--- config.mk ---
export PLATFORM = ihp-sg13g2
export DESIGN_NAME = lvds_rx_frame_parser
export DESIGN_NICKNAME = d
export VERILOG_FILES = /design/src/rtl/lvds_rx_pkg.sv /design/src/rtl/rx_stat_counter.sv /design/src/rtl/lvds_rx_frame_parser.sv
export SDC_FILE = /design/constraint.sdc
export NUM_CORES = 1
export LEC_CHECK = 0
export BUFFER_PORTS_ARGS = -buffer_cell sg13g2_buf_4
export CORE_MARGIN = 20
export CORE_UTILIZATION = 53
export DETAILED_ROUTE_END_ITERATION = 7
export PLACE_DENSITY = 0.79
export SYNTH_ARGS = -nofsm -noshare
export SYNTH_HDL_FRONTEND = slang
export SYNTH_HIERARCHICAL = 1
export SYNTH_SLANG_ARGS = --single-unit
export TNS_END_PERCENT = 30
--- constraint.sdc ---
create_clock -name sys_clk_i -period 1.4 [get_ports sys_clk_i]
set_clock_uncertainty 0.05 [all_clocks]
set_input_delay 0.07 -clock sys_clk_i [delete_from_list [all_inputs] [get_ports sys_clk_i]]
set_output_delay 0.07 -clock sys_clk_i [all_outputs]
set_load 0.005 [all_outputs]
--- src/rtl/lvds_rx_pkg.sv ---
// Shared types and constants for the LVDS uplink frame parser.
package lvds_rx_pkg;

  typedef enum logic [3:0] {
    ST_IDLE,
    ST_SYNC1,
    ST_TYPE,
    ST_CH_H,
    ST_CH_L,
    ST_LEN_H,
    ST_LEN_L,
    ST_PAYLOAD,
    ST_CHK
  } rx_state_e;

  localparam logic [15:0] SYNC_WORD = 16'hEB90;
  localparam logic [7:0]  SYNC_H    = SYNC_WORD[15:8];
  localparam logic [7:0]  SYNC_L    = SYNC_WORD[7:0];
  localparam logic [15:0] MAX_LEN   = 16'd2048;
  localparam logic [15:0] CNT_IDX   = 16'd25;

  // Frame byte index of each header field; TYPE is index 1.
  localparam logic [15:0] OFS_TYPE  = 16'd1;
  localparam logic [15:0] OFS_CH_H  = 16'd2;
  localparam logic [15:0] OFS_CH_L  = 16'd3;
  localparam logic [15:0] OFS_LEN_H = 16'd4;
  localparam logic [15:0] OFS_LEN_L = 16'd5;

  function automatic logic [15:0] sat_inc16(input logic [15:0] v);
    return (v == 16'hFFFF) ? v : v + 16'd1;
  endfunction

endpackage

--- src/rtl/rx_stat_counter.sv ---
// Saturating 32-bit event counter; a synchronous clear beats a same-cycle increment.
module rx_stat_counter (
  input  logic        sys_clk_i,
  input  logic        rst_n_i,
  input  logic        clr_i,
  input  logic        inc_i,
  output logic [31:0] cnt_o
);

  logic [31:0] cnt_q, cnt_d;

  always_comb begin
    cnt_d = cnt_q;
    if (clr_i) begin
      cnt_d = '0;
    end else if (inc_i && (cnt_q != 32'hFFFF_FFFF)) begin
      cnt_d = cnt_q + 32'd1;
    end
  end

  always_ff @(posedge sys_clk_i or negedge rst_n_i) begin
    if (!rst_n_i) begin
      cnt_q <= '0;
    end else begin
      cnt_q <= cnt_d;
    end
  end

  assign cnt_o = cnt_q;

endmodule

--- src/rtl/lvds_rx_frame_parser.sv ---
// Sync hunt, header parse, payload streaming and checksum check for the LVDS uplink.
// Define RX_TIMEOUT_EN to abort a frame after TIMEOUT_CYC idle cycles.
//   ST_IDLE    | hunting for SYNC_H
//   ST_SYNC1   | SYNC_H seen, expecting SYNC_L
//   ST_TYPE .. ST_LEN_L | header bytes
//   ST_PAYLOAD | streaming LEN bytes to yw_data
//   ST_CHK     | waiting for the checksum byte
module lvds_rx_frame_parser
  import lvds_rx_pkg::*;
(
  input  logic        sys_clk_i,
  input  logic        rst_n_i,
  input  logic [7:0]  rx_data_i,
  input  logic        rx_valid_i,
  input  logic [7:0]  i_MC_StatCLR,
  output logic        info_start_flag_o,
  output logic [7:0]  info_type_o,
  output logic [15:0] channel_mang_o,
  output logic [15:0] info_len_o,
  output logic [7:0]  yw_data_o,
  output logic        yw_data_valid_o,
  output logic        byte_cnt_equal_25_o,
  output logic        frame_done_o,
  output logic        frame_err_o,
  output logic [31:0] frame_cnt_o,
  output logic [31:0] err_cnt_o
);

  rx_state_e   state_q, state_d;
  logic [7:0]  ch_h_q, len_h_q, info_type_q, sum_q, yw_data_q;
  logic [15:0] channel_q, info_len_q, pay_cnt_q, idx_q, len_word;
  logic        start_q, cnt25_q, done_q, err_q, yw_valid_q, clr_q;
  logic        start_d, done_d, err_d, yw_valid_d, in_frame, tmo;
  logic        unused_statclr;

  assign unused_statclr = ^i_MC_StatCLR[7:1];
  assign len_word       = {len_h_q, rx_data_i};

`ifdef RX_TIMEOUT_EN
  parameter logic [31:0] TIMEOUT_CYC = 32'd16384;
  logic [31:0] idle_cnt_q;

  assign tmo = (state_q != ST_IDLE) && !rx_valid_i && (idle_cnt_q == TIMEOUT_CYC - 32'd1);

  always_ff @(posedge sys_clk_i or negedge rst_n_i) begin
    if (!rst_n_i) begin
      idle_cnt_q <= '0;
    end else if ((state_q == ST_IDLE) || rx_valid_i || tmo) begin
      idle_cnt_q <= '0;
    end else begin
      idle_cnt_q <= idle_cnt_q + 32'd1;
    end
  end
`else
  assign tmo = 1'b0;
`endif

  always_ff @(posedge sys_clk_i or negedge rst_n_i) begin
    if (!rst_n_i) begin
      state_q <= ST_IDLE;
    end else begin
      state_q <= state_d;
    end
  end

  always_comb begin
    state_d = state_q;
    if (tmo) begin
      state_d = ST_IDLE;
    end else if (rx_valid_i) begin
      case (state_q)
        ST_IDLE:  if (rx_data_i == SYNC_H) state_d = ST_SYNC1;
        ST_SYNC1: begin
          if (rx_data_i == SYNC_L)      state_d = ST_TYPE;
          else if (rx_data_i != SYNC_H) state_d = ST_IDLE;
        end
        ST_TYPE:  state_d = ST_CH_H;
        ST_CH_H:  state_d = ST_CH_L;
        ST_CH_L:  state_d = ST_LEN_H;
        ST_LEN_H: state_d = ST_LEN_L;
        ST_LEN_L: begin
          if (len_word == 16'd0)       state_d = ST_CHK;
          else if (len_word > MAX_LEN) state_d = ST_IDLE;
          else                         state_d = ST_PAYLOAD;
        end
        ST_PAYLOAD: if (pay_cnt_q + 16'd1 == info_len_q) state_d = ST_CHK;
        ST_CHK:   state_d = ST_IDLE;
        default:  state_d = ST_IDLE;
      endcase
    end
  end

  always_comb begin
    start_d    = 1'b0;
    done_d     = 1'b0;
    err_d      = tmo;
    yw_valid_d = 1'b0;
    in_frame   = 1'b0;
    if (rx_valid_i) begin
      case (state_q)
        ST_SYNC1: start_d = (rx_data_i == SYNC_L);
        ST_TYPE, ST_CH_H, ST_CH_L, ST_LEN_H: in_frame = 1'b1;
        ST_LEN_L: begin
          in_frame = 1'b1;
          err_d    = (len_word > MAX_LEN);
        end
        ST_PAYLOAD: begin
          in_frame   = 1'b1;
          yw_valid_d = 1'b1;
        end
        ST_CHK: begin
          in_frame = 1'b1;
          done_d   = (rx_data_i == sum_q);
          err_d    = (rx_data_i != sum_q);
        end
        default: ;
      endcase
    end
  end

  always_ff @(posedge sys_clk_i or negedge rst_n_i) begin
    if (!rst_n_i) begin
      start_q     <= 1'b0;
      done_q      <= 1'b0;
      err_q       <= 1'b0;
      yw_valid_q  <= 1'b0;
      cnt25_q     <= 1'b0;
      clr_q       <= 1'b0;
      yw_data_q   <= '0;
      idx_q       <= '0;
      sum_q       <= '0;
      info_type_q <= '0;
      ch_h_q      <= '0;
      channel_q   <= '0;
      len_h_q     <= '0;
      info_len_q  <= '0;
      pay_cnt_q   <= '0;
    end else begin
      start_q    <= start_d;
      done_q     <= done_d;
      err_q      <= err_d;
      yw_valid_q <= yw_valid_d;
      cnt25_q    <= in_frame && (sat_inc16(idx_q) == CNT_IDX);
      clr_q      <= i_MC_StatCLR[0];
      if (yw_valid_d) yw_data_q <= rx_data_i;
      // Index and checksum restart on SYNC_L so TYPE becomes index 1 / first addend.
      if (start_d) begin
        idx_q <= '0;
        sum_q <= '0;
      end else if (in_frame) begin
        idx_q <= sat_inc16(idx_q);
        if (state_q != ST_CHK) sum_q <= sum_q + rx_data_i;
      end
      if (rx_valid_i) begin
        case (state_q)
          ST_TYPE:  info_type_q <= rx_data_i;
          ST_CH_H:  ch_h_q      <= rx_data_i;
          ST_CH_L:  channel_q   <= {ch_h_q, rx_data_i};
          ST_LEN_H: len_h_q     <= rx_data_i;
          ST_LEN_L: begin
            info_len_q <= len_word;
            pay_cnt_q  <= '0;
          end
          ST_PAYLOAD: pay_cnt_q <= pay_cnt_q + 16'd1;
          default: ;
        endcase
      end
    end
  end

  rx_stat_counter u_frame_cnt (
    .sys_clk_i (sys_clk_i),
    .rst_n_i   (rst_n_i),
    .clr_i     (clr_q),
    .inc_i     (done_q),
    .cnt_o     (frame_cnt_o)
  );

  rx_stat_counter u_err_cnt (
    .sys_clk_i (sys_clk_i),
    .rst_n_i   (rst_n_i),
    .clr_i     (clr_q),
    .inc_i     (err_q),
    .cnt_o     (err_cnt_o)
  );

  assign info_start_flag_o   = start_q;
  assign info_type_o         = info_type_q;
  assign channel_mang_o      = channel_q;
  assign info_len_o          = info_len_q;
  assign yw_data_o           = yw_data_q;
  assign yw_data_valid_o     = yw_valid_q;
  assign byte_cnt_equal_25_o = cnt25_q;
  assign frame_done_o        = done_q;
  assign frame_err_o         = err_q;

endmodule

==> results by group, run 1 <==
Status
  • Status: finished, violations left
  • Failing checks: max-fanout violations, negative setup slack

Finish
  • Fill count: 1452
  • Fin nets: 1414
  • Ant. Diodes: 0
  • Footprint of the multi-input gates: 7780 sq um
  • Non-Filler Cell Area, Final: 22400 sq um
  • Layout cell share with drive strength beyond 1: 17.3%
  • Register area: 8730 sq um
  • Area growth syn-to-layout: 27.6%

Logic synthesis
  • Gate Count Post-Synth: 1033
  • Synth Flop Type: dfrbpq_1
  • Yosys reg bits: 178
  • Sequential share of the synthesized area: 49.7%
  • Netlist cell types: 36
  • Yosys warns: 5
  • Syn Nets: 1052
  • Post-Syn Area: 17500 sq um
  • Synthesized area per cell: 17.0 sq um

Power and ir drop
  • Int Pwr: 14.3 mW
  • Sequential share of power: 50.0%
  • Switch Pwr: 4.29 mW
  • Peak supply drop: 16600 uV
  • Clock power frac: 27.3%
  • Power, Total: 18.6 mW
  • Sw Share: 23.1%
  • Gate power share: 22.7%
  • Leakage power: 789 nW
  • Cell Pwr Density: 829 nW/um^2

Clock network
  • Root buffer cell: buf_8
  • CTS Buf Count: 49
  • H-tree levels: 5
  • CTS clock-pin slew for the worst setup and hold paths: 0.03 ns
  • Worst skew pair latency: 0.38 ns
  • Clock Tree Buf Depth: 3
  • Sink Count: 178
  • CTS tree: done

Timing
  • Final setup viols: 5
  • RSZ-0062 raised after global routing: true
  • Setup ws final: -0.180 ns
  • F_max: 0.633 GHz
  • Post-layout min period: 1.58 ns
  • Tcrit/Tclk final: 113%
  • Final Max Slew Viols: 0
  • Setup TNS: -0.578 ns
  • Slew @ Worst Pin: 0.346 ns
  • Slew margin rel.: 86.2%
  • Max-fanout violation count: 1
  • Hold Vio Cnt, Final: 0

Floorplanning
  • Num rows: 47
  • Die X-Extent: 222 um
  • Die Height: 222 um
  • Initial Utilization: 54.4%
  • Die outline area: 49300 sq um
  • N_taps: 0
  • Core Region: 32200 sq um
  • Top-level port count: 136

GRT
  • First-pass GRT wire length: 57000 um
  • Number of global-route vias before repair: 8652
  • Initial antenna violation count: 0
  • Global route total overflow: 0
  • Largest net degree at the start of global routing: 17
  • All-Layer GR Usage: 9.87%

Min path
  • Hold crit path type: in2async

Worst setup path
  • Crit start category: flip-flop
  • CP max FO: 5
  • Critical setup path kind: reg2reg
  • Critical Path RT: 1.59 ns
  • RR Startpoint: pay_cnt_q[2]
  • Worst-path cell chain: nand3_1, buf_8, nor4_2, mux2_1, a22oi_1, a21oi_1, nand4_1, buf_4, nand4_1, a21oi_1
  • Setup crit end kind: flip-flop
  • Arrival time at the worst endpoint: 1.77 ns
  • CP peak stage delay: 0.21 ns
  • Crit. Startpoint: pay_cnt_q[2]
  • Slowest CP cell: nor4_2

Drt
  • Total Wirelength: 36700 um
  • DRT Pass-1 Iters: 5
  • DRC: 0
  • Total number of vias: 8725
  • Routed len/inst: 26.1 um
  • Routed Antenna Nets: 0
  • Starting DRT DRC Count: 575
  • Vias per cell: 6.20

Placement
  • Final HPWL DP: 28100 um
  • PortBufs: 128
  • Routability congestion estimate: 0.497
  • Placement Cell Area: 20400 sq um

Job
  • Max cap viols: 0
metrics by stage:
stage	utilization (%)	hold slack (ns)	setup slack, ns	std cells
after CTS	68.9	0.0276	-0.144	1397
after detailed placement	63.4	0.113	-0.204	1322
after global routing	69.5	0.0190	-0.287	1407
after floorplan	-	0.0522	-0.0954	1033
final	69.5	0.0427	-0.180	1407
after global placement	63.4	0.115	-0.121	1322
kinds of logic (layout without fill, tap and decap cells):
group | count (synthesis) | in the layout | share of synthesized area [%]
muxes | 65 | 65 | 6.73
xor gates and xnor gates | 47 | 47 | 3.89
AOI/OAI and AO/OA | 175 | 175 | 9.74
buffers and inverters | 131 | 505 | 6.37
and+or+nand+nor | 437 | 437 | 23.6
DFF | 178 | 178 | 49.7
layout make-up:
class	count	share of cell area [%]
sequential	178	39.0
multi-input combinational	724	34.8
timing repair buffer	386	17.8
clock buffer	49	6.72
inverter	56	1.37
clock inverter	14	0.340
state kept, by name (all words and copies together), names as in the netlist:
| register | count |
|---|---|
| info_type_o | 8 |
| u_err_cnt/cnt_o | 32 |
| info_start_flag_o | 1 |
| pay_cnt_q | 16 |
| ch_h_q | 8 |
| info_len_o | 16 |
| yw_data_valid_o | 1 |
| clr_q | 1 |
| channel_mang_o | 16 |
| yw_data_o | 8 |
| byte_cnt_equal_25_o | 1 |
| u_frame_cnt/cnt_o | 32 |
| frame_done_o | 1 |
| state_q | 4 |
| frame_err_o | 1 |
| idx_q | 16 |
| sum_q | 8 |
| len_h_q | 8 |
path summary, 6_finish.rpt:
kind	to	slack, ns	depth (start not counted)
max	state_q[0]	-0.18	10
max reg2reg	state_q[0]	-0.18	10
min in group sys_clk_i	info_len_o[0]	0.08	3
min	idx_q[12]	0.04	2
min reg2reg	ch_h_q[1]	0.24	2
max in group asynchronous	u_frame_cnt/cnt_o[16]	0.85	3
layout by cell type, fill, tap and decap left out, drive strengths merged, types with 5 or more instances in the layout:
master and count:
nand2 68, and2 33, inv 70, a21oi 59, or4 6, xnor2 42
nor3 59, a221oi 6, nor2 78, nand4 36, a22oi 21, buf 426
nand2b 7, nor2b 25, and3 11, nand3 45, xor2 5, mux2 65
a21o 14, dlygate4sd3 9, nor4 23, and4 26, or2 10, nand3b 6
o21ai 75, dfrbpq 178
per-layer routing:
layer,global-route usage [%],wire length [um]
Metal5,0,0
Metal4,0.117,1430
Metal3,14.5,15200
Metal2,26.1,20100
what timing repair did:
action	in CTS	in global routing
setup buffers	4	10
hold endpoints to repair	23	0
pin swaps	8	32
endpoints found under the setup margin	7	75
hold buffers	9	0
gates resized for setup	5	30
worst max-delay path, delay by kind of cell, from the launching register on:
family                 cells  cell delay (ns)
buffers and inverters      2             0.22
multiplexers               1             0.21
AND/OR/NAND/NOR            4             0.53
AO/OA/AOI/OAI              3             0.26
flip-flops                 1             0.19
power groups by stage:
stage          Sequential [mW]  Combinational [mW]  Clock [mW]
3_3_place_gp              9.27                3.96           0
4_1_cts                   9.27                4.14        5.10
5_1_grt                   9.40                4.60        5.33
6_report                  9.28                4.22        5.06
3_5_place_dp              9.31                4.09           0
2_1_floorplan             9.07                2.53           0
synth_stat cells (3+ instances only):
master      n  area (sq um)
buf_2      12           109
nor3_2      5          81.6
dfrbpq_1  178          8720
nand3_1    45           408
nand2b_1    7          63.5
or2_1       8          72.6
nand3b_1    6          76.2
buf_1      43           312
or3_1       4          50.8
and2_1     33           299
a22oi_1    21           228
nand2_1    67           486
buf_8      11           259
nor4_2      3          65.3
nor4_1     20           218
xnor2_1    42           610
and4_1     26           377
xor2_1      5          72.6
or4_1       6          87.1
buf_4       9           131
nor3_1     54           490
a21o_1     14           178
o21ai_1    75           680
nor2_1     77           559
inv_1      55           299
nor2b_1    25           227
mux2_1     64          1160
a21oi_1    59           535
and3_1     11           140
nand4_1    36           392
a221oi_1    6          87.1
Note: power is estimated with default switching activity, not from simulation.
==> run 2: changes to the inputs <==
--- a/config.mk
+++ b/config.mk
@@ -7,9 +7,10 @@
 export LEC_CHECK = 0
 export BUFFER_PORTS_ARGS = -buffer_cell sg13g2_buf_4
 export CORE_MARGIN = 20
-export CORE_UTILIZATION = 53
+export CORE_UTILIZATION = 54
+export CTS_BUF_LIST = sg13g2_buf_4
 export DETAILED_ROUTE_END_ITERATION = 7
-export PLACE_DENSITY = 0.79
+export PLACE_DENSITY = 0.8
 export SYNTH_ARGS = -nofsm -noshare
 export SYNTH_HDL_FRONTEND = slang
 export SYNTH_HIERARCHICAL = 1
==> results by group, run 2 (synthesis results as in run 1) <==
Status
  • Status: finished, violations left
  • Failing checks: max-fanout violations, negative setup slack

Drt
  • Routed len/inst: 25.5 um
  • Routed Antenna Nets: 0
  • Total number of vias: 8743
  • Total Wirelength: 36300 um
  • DRT Pass-1 Iters: 5
  • DRC: 0
  • Starting DRT DRC Count: 404
  • Vias per cell: 6.15

Power and ir drop
  • Power, Total: 16.1 mW
  • Cell Pwr Density: 739 nW/um^2
  • Leakage power: 742 nW
  • Peak supply drop: 13000 uV

GRT
  • First-pass GRT wire length: 56200 um
  • All-Layer GR Usage: 9.69%
  • Global route total overflow: 0
  • Number of global-route vias before repair: 8705
  • Largest net degree at the start of global routing: 17
  • Initial antenna violation count: 0

Timing
  • Setup TNS: -0.958 ns
  • F_max: 0.612 GHz
  • Max-fanout violation count: 1
  • Worst hold slack: 0.0311 ns
  • Slew margin rel.: 87.4%
  • RSZ-0062 raised after global routing: true
  • Tcrit/Tclk final: 117%
  • Slew @ Worst Pin: 0.316 ns
  • Setup ws final: -0.233 ns
  • Hold Vio Cnt, Final: 0
  • Final setup viols: 8
  • Post-layout min period: 1.63 ns
  • Final Max Slew Viols: 0

Finish
  • Final Instance Count excl. Fillers: 1421
  • Commonest non-fill, non-tap cell in the layout: buf_1
  • Area growth syn-to-layout: 24.4%
  • Ant. Diodes: 0
  • Layout cell share with drive strength beyond 1: 18.9%
  • Non-Filler Cell Area, Final: 21800 sq um
  • Finished Core Util: 69.8%
  • Fin nets: 1428
  • Most frequent cells in the layout: buf_1 (204), buf_4 (184), dfrbpq_1 (174)

Floorplanning
  • N_taps: 0
  • Die X-Extent: 220 um
  • Core Region: 31300 sq um
  • Initial Utilization: 56.1%
  • Num rows: 46
  • Top-level port count: 136
  • Die outline area: 48500 sq um
  • Die Height: 220 um

Clock network
  • CTS tree: done
  • Clock Tree Buf Depth: 3
  • Root buffer cell: buf_4
  • CTS clock-pin slew for the worst setup and hold paths: 0.05 ns
  • Sink Count: 178
  • Worst skew pair latency: 0.39 ns
  • H-tree levels: 5
  • CTS Buf Count: 49

Job
  • Max cap viols: 0

Placement
  • DP Worst Slack: -0.228 ns
  • Placed Instances: 1325
  • PortBufs: 128
  • Final HPWL DP: 27700 um
  • Routability congestion estimate: 0.518
  • Placement Cell Area: 20500 sq um

Worst setup path
  • Slowest CP cell: dfrbpq_1
  • Worst-path cell chain: buf_2, and3_2, buf_1, nand3_1, buf_2, a221oi_1, a21o_1, a221oi_1, nand4_1, buf_4, nand4_1, a21oi_1
  • Critical setup path kind: reg2reg
  • Top delay family on crit path: simple AND/OR/NAND/NOR gates
  • Critical Path RT: 1.61 ns
  • CP peak stage delay: 0.19 ns
  • CP Buf/Inv Count: 4
  • Setup crit end kind: flip-flop
  • Crit start category: flip-flop
  • CP max FO: 3
  • Arrival time at the worst endpoint: 1.85 ns

Min path
  • Hold crit path type: in2reg
## run 2: changes by cell type in the layout (fill, tap and decap cells not counted), sizes merged
cell	delta
buf	+13
dlygate4sd2	+2
dlygate4sd3	-1
## run 2: routing by layer
metal | vias up | track usage, % | wire length (um)
Metal5 | - | 0 | 34
Metal4 | 2 | 0.329 | 1150
Metal3 | 209 | 15.1 | 15500
Metal2 | 3997 | 24.4 | 19600
Metal1 | 4535 | - | -
## run 2: worst paths after layout
path	from	end	slack, ns	depth (start not counted)
max in group asynchronous	rst_n_i	info_len_o[1]	0.57	5
min reg2reg	ch_h_q[1]	ch_h_q[1]	0.24	2
max reg2reg	pay_cnt_q[0]	state_q[1]	-0.23	12
min	rx_data_i[3]	info_len_o[3]	0.03	3
max	pay_cnt_q[0]	state_q[1]	-0.23	12
min in group asynchronous	rst_n_i	ch_h_q[7]	0.26	3
## run 2: area by class of cell
class                      count  area (sq um)
sequential                   178          8730
multi-input combinational    724          7820
fill                        1430          9470
inverter                      56           307
timing repair buffer         400          4190
clock buffer                  49           711
clock inverter                14          76.2
## run 2: tightest hold or removal path: stages
cell,delay [ns]
buf_4,0.06
buf_1,0.16
mux2_1,0.15
## run 2: timing repair
action                                  CTS  global route
gates cloned                              0             0
gates resized for setup                   3            37
pin swaps                                 7            36
hold buffers                              9             1
endpoints found under the hold margin    27             2
setup buffers                             3            24
endpoints found under the setup margin    7            94
## run 2: power by group
| group | internal, mW | switching (mW) |
|---|---|---|
| sequential | 8.55 | 0.663 |
| clock | 1.31 | 1.26 |
| combinational | 2.36 | 1.99 |
| total | 12.2 | 3.91 |
==> run 3: changes to the inputs <==
--- a/config.mk
+++ b/config.mk
@@ -5,7 +5,7 @@
 export SDC_FILE = /design/constraint.sdc
 export NUM_CORES = 1
 export LEC_CHECK = 0
-export BUFFER_PORTS_ARGS = -buffer_cell sg13g2_buf_4
+export BUFFER_PORTS_ARGS = -buffer_cell sg13g2_buf_2
 export CORE_MARGIN = 20
 export CORE_UTILIZATION = 54
 export CTS_BUF_LIST = sg13g2_buf_4
==> results by group, run 3 (synthesis results as in run 1) <==
Floorplanning
  • Die Height: 220 um
  • Die outline area: 48500 sq um
  • Initial Utilization: 56.1%
  • N_taps: 0
  • Num rows: 46
  • Die X-Extent: 220 um
  • Top-level port count: 136
  • Core Region: 31300 sq um

Timing
  • F_max: 0.638 GHz
  • Final Max Slew Viols: 0
  • RSZ-0062 raised after global routing: true
  • Tcrit/Tclk final: 112%
  • Hold Vio Cnt, Final: 0
  • Slew @ Worst Pin: 0.307 ns
  • Post-layout min period: 1.57 ns
  • Slew margin rel.: 87.7%
  • Max-fanout violation count: 1
  • Final setup viols: 6
  • Setup ws final: -0.167 ns

Finish
  • Most frequent cells in the layout: buf_1 (215), dfrbpq_1 (164), buf_2 (159)
  • Non-Filler Cell Area, Final: 20900 sq um
  • Commonest non-fill, non-tap cell in the layout: buf_1
  • Ant. Diodes: 0
  • Final Instance Count excl. Fillers: 1413
  • Fill count: 1525
  • Layout cell share with drive strength beyond 1: 18.5%
  • Fin nets: 1420
  • Area growth syn-to-layout: 19.3%

Drt
  • Routed len/inst: 26.3 um
  • Total Wirelength: 37100 um
  • Total number of vias: 9011
  • DRT Pass-1 Iters: 6
  • Starting DRT DRC Count: 497
  • Routed Antenna Nets: 0
  • DRC: 0
  • Vias per cell: 6.38

Min path
  • Hold crit path type: in2async

GRT
  • Largest net degree at the start of global routing: 17
  • Initial antenna violation count: 0
  • Number of global-route vias before repair: 8686
  • All-Layer GR Usage: 9.87%
  • Global route total overflow: 0
  • First-pass GRT wire length: 57000 um

Status
  • Failing checks: max-fanout violations, negative setup slack
  • Status: finished, violations left

Power and ir drop
  • Peak supply drop: 9190 uV
  • Cell Pwr Density: 757 nW/um^2
  • Leakage power: 764 nW

Placement
  • Placement Cell Area: 19700 sq um
  • Placed Instances: 1319
  • PortBufs: 128
  • Final HPWL DP: 28000 um
  • Routability congestion estimate: 0.522

Clock network
  • Sink Count: 178
  • Clock Tree Buf Depth: 3
  • H-tree levels: 5
  • CTS tree: done
  • Worst skew pair latency: 0.39 ns
  • CTS clock-pin slew for the worst setup and hold paths: 0.05 ns
  • Root buffer cell: buf_4
  • CTS Buf Count: 49

Worst setup path
  • Critical Path RT: 1.62 ns
  • Critical setup path kind: reg2reg
  • CP max FO: 4
  • Reg2Reg Setup Slack: -0.17 ns
  • Setup crit end kind: flip-flop
  • Crit start category: flip-flop
  • Arrival time at the worst endpoint: 1.78 ns

Job
  • Max cap viols: 0
## run 3: cell types whose count changed in the layout (fill, tap and decap cells not counted), moves of 2 or more
cell	previous run	this run
nor4_1	14	19
dlygate4sd2_1	2	0
and4_2	1	5
a21oi_2	0	3
and4_1	25	21
buf_4	184	56
buf_2	42	159
dfrbpq_1	174	164
a21oi_1	59	56
dfrbpq_2	4	14
buf_8	9	4
nor4_2	9	4
buf_1	204	215
## run 3: worst paths after layout
| path | startpoint | endpoint | cells after the start |
|---|---|---|---|
| min in group sys_clk_i | rx_data_i[0] | channel_mang_o[0] | 3 |
| worst max-delay path | pay_cnt_q[5] | state_q[2] | 12 |
| worst min-delay path | rst_n_i | pay_cnt_q[5] | 2 |
| worst min register to register | info_type_o[2] | info_type_o[2] | 2 |
| max in group asynchronous | rst_n_i | yw_data_o[5] | 4 |
| worst max register to register | pay_cnt_q[5] | state_q[2] | 12 |
## run 3: power breakdown
| group | internal [mW] | switching, mW |
|---|---|---|
| registers | 8.57 | 0.649 |
| clock network | 1.31 | 1.27 |
| logic | 2.03 | 2.02 |
| total | 11.9 | 3.94 |
## run 3: final cells by class
| class | instances | area (sq um) | area share, % |
|---|---|---|---|
| sequential | 178 | 8750 | 41.8 |
| multi-input combinational | 724 | 7780 | 37.2 |
| timing repair buffer | 392 | 3310 | 15.8 |
| clock buffer | 49 | 711 | 3.40 |
| inverter | 56 | 307 | 1.46 |
| clock inverter | 14 | 76.2 | 0.364 |
## run 3: layer usage
layer   track usage [%]  share of wire, %  wire length (um)
Metal5                0             0.032                12
Metal4           0.0640               5.0              1870
Metal3             14.8                42             15700
Metal2             25.9                53             19600
## run 3: repair_timing
action,in CTS,in global routing
endpoints found under the setup margin,40,105
setup buffers,7,18
pin swaps,13,34
resized for setup,14,29
hold buffers,6,1
endpoints found under the hold margin,10,1
gates cloned,0,0
## run 3: per-stage QoR
stage               utilization, %  setup TNS (ns)  hold slack, ns  setup WS, ns  total power, mW
floorplan                        -          -0.342          0.0522       -0.0954             11.6
global placement              63.0           -1.13           0.113       -0.0858             13.0
detailed placement            63.0           -2.47           0.115        -0.133             13.1
CTS                           66.1          -0.771          0.0136        -0.143             15.7
global route                  66.9           -1.99          0.0309        -0.253             16.6
finish                        66.9          -0.681          0.0285        -0.167             15.9
## run 3: worst max-delay path: stages (launching register included)
cell	delay, ns
dfrbpq_2	0.21
nand3_1	0.13
buf_1	0.11
nor4_2	0.19
buf_1	0.12
xnor2_1	0.09
a22oi_1	0.08
a21oi_2	0.08
nand4_1	0.11
buf_2	0.12
buf_1	0.07
nand3_1	0.04
nand2_1	0.05
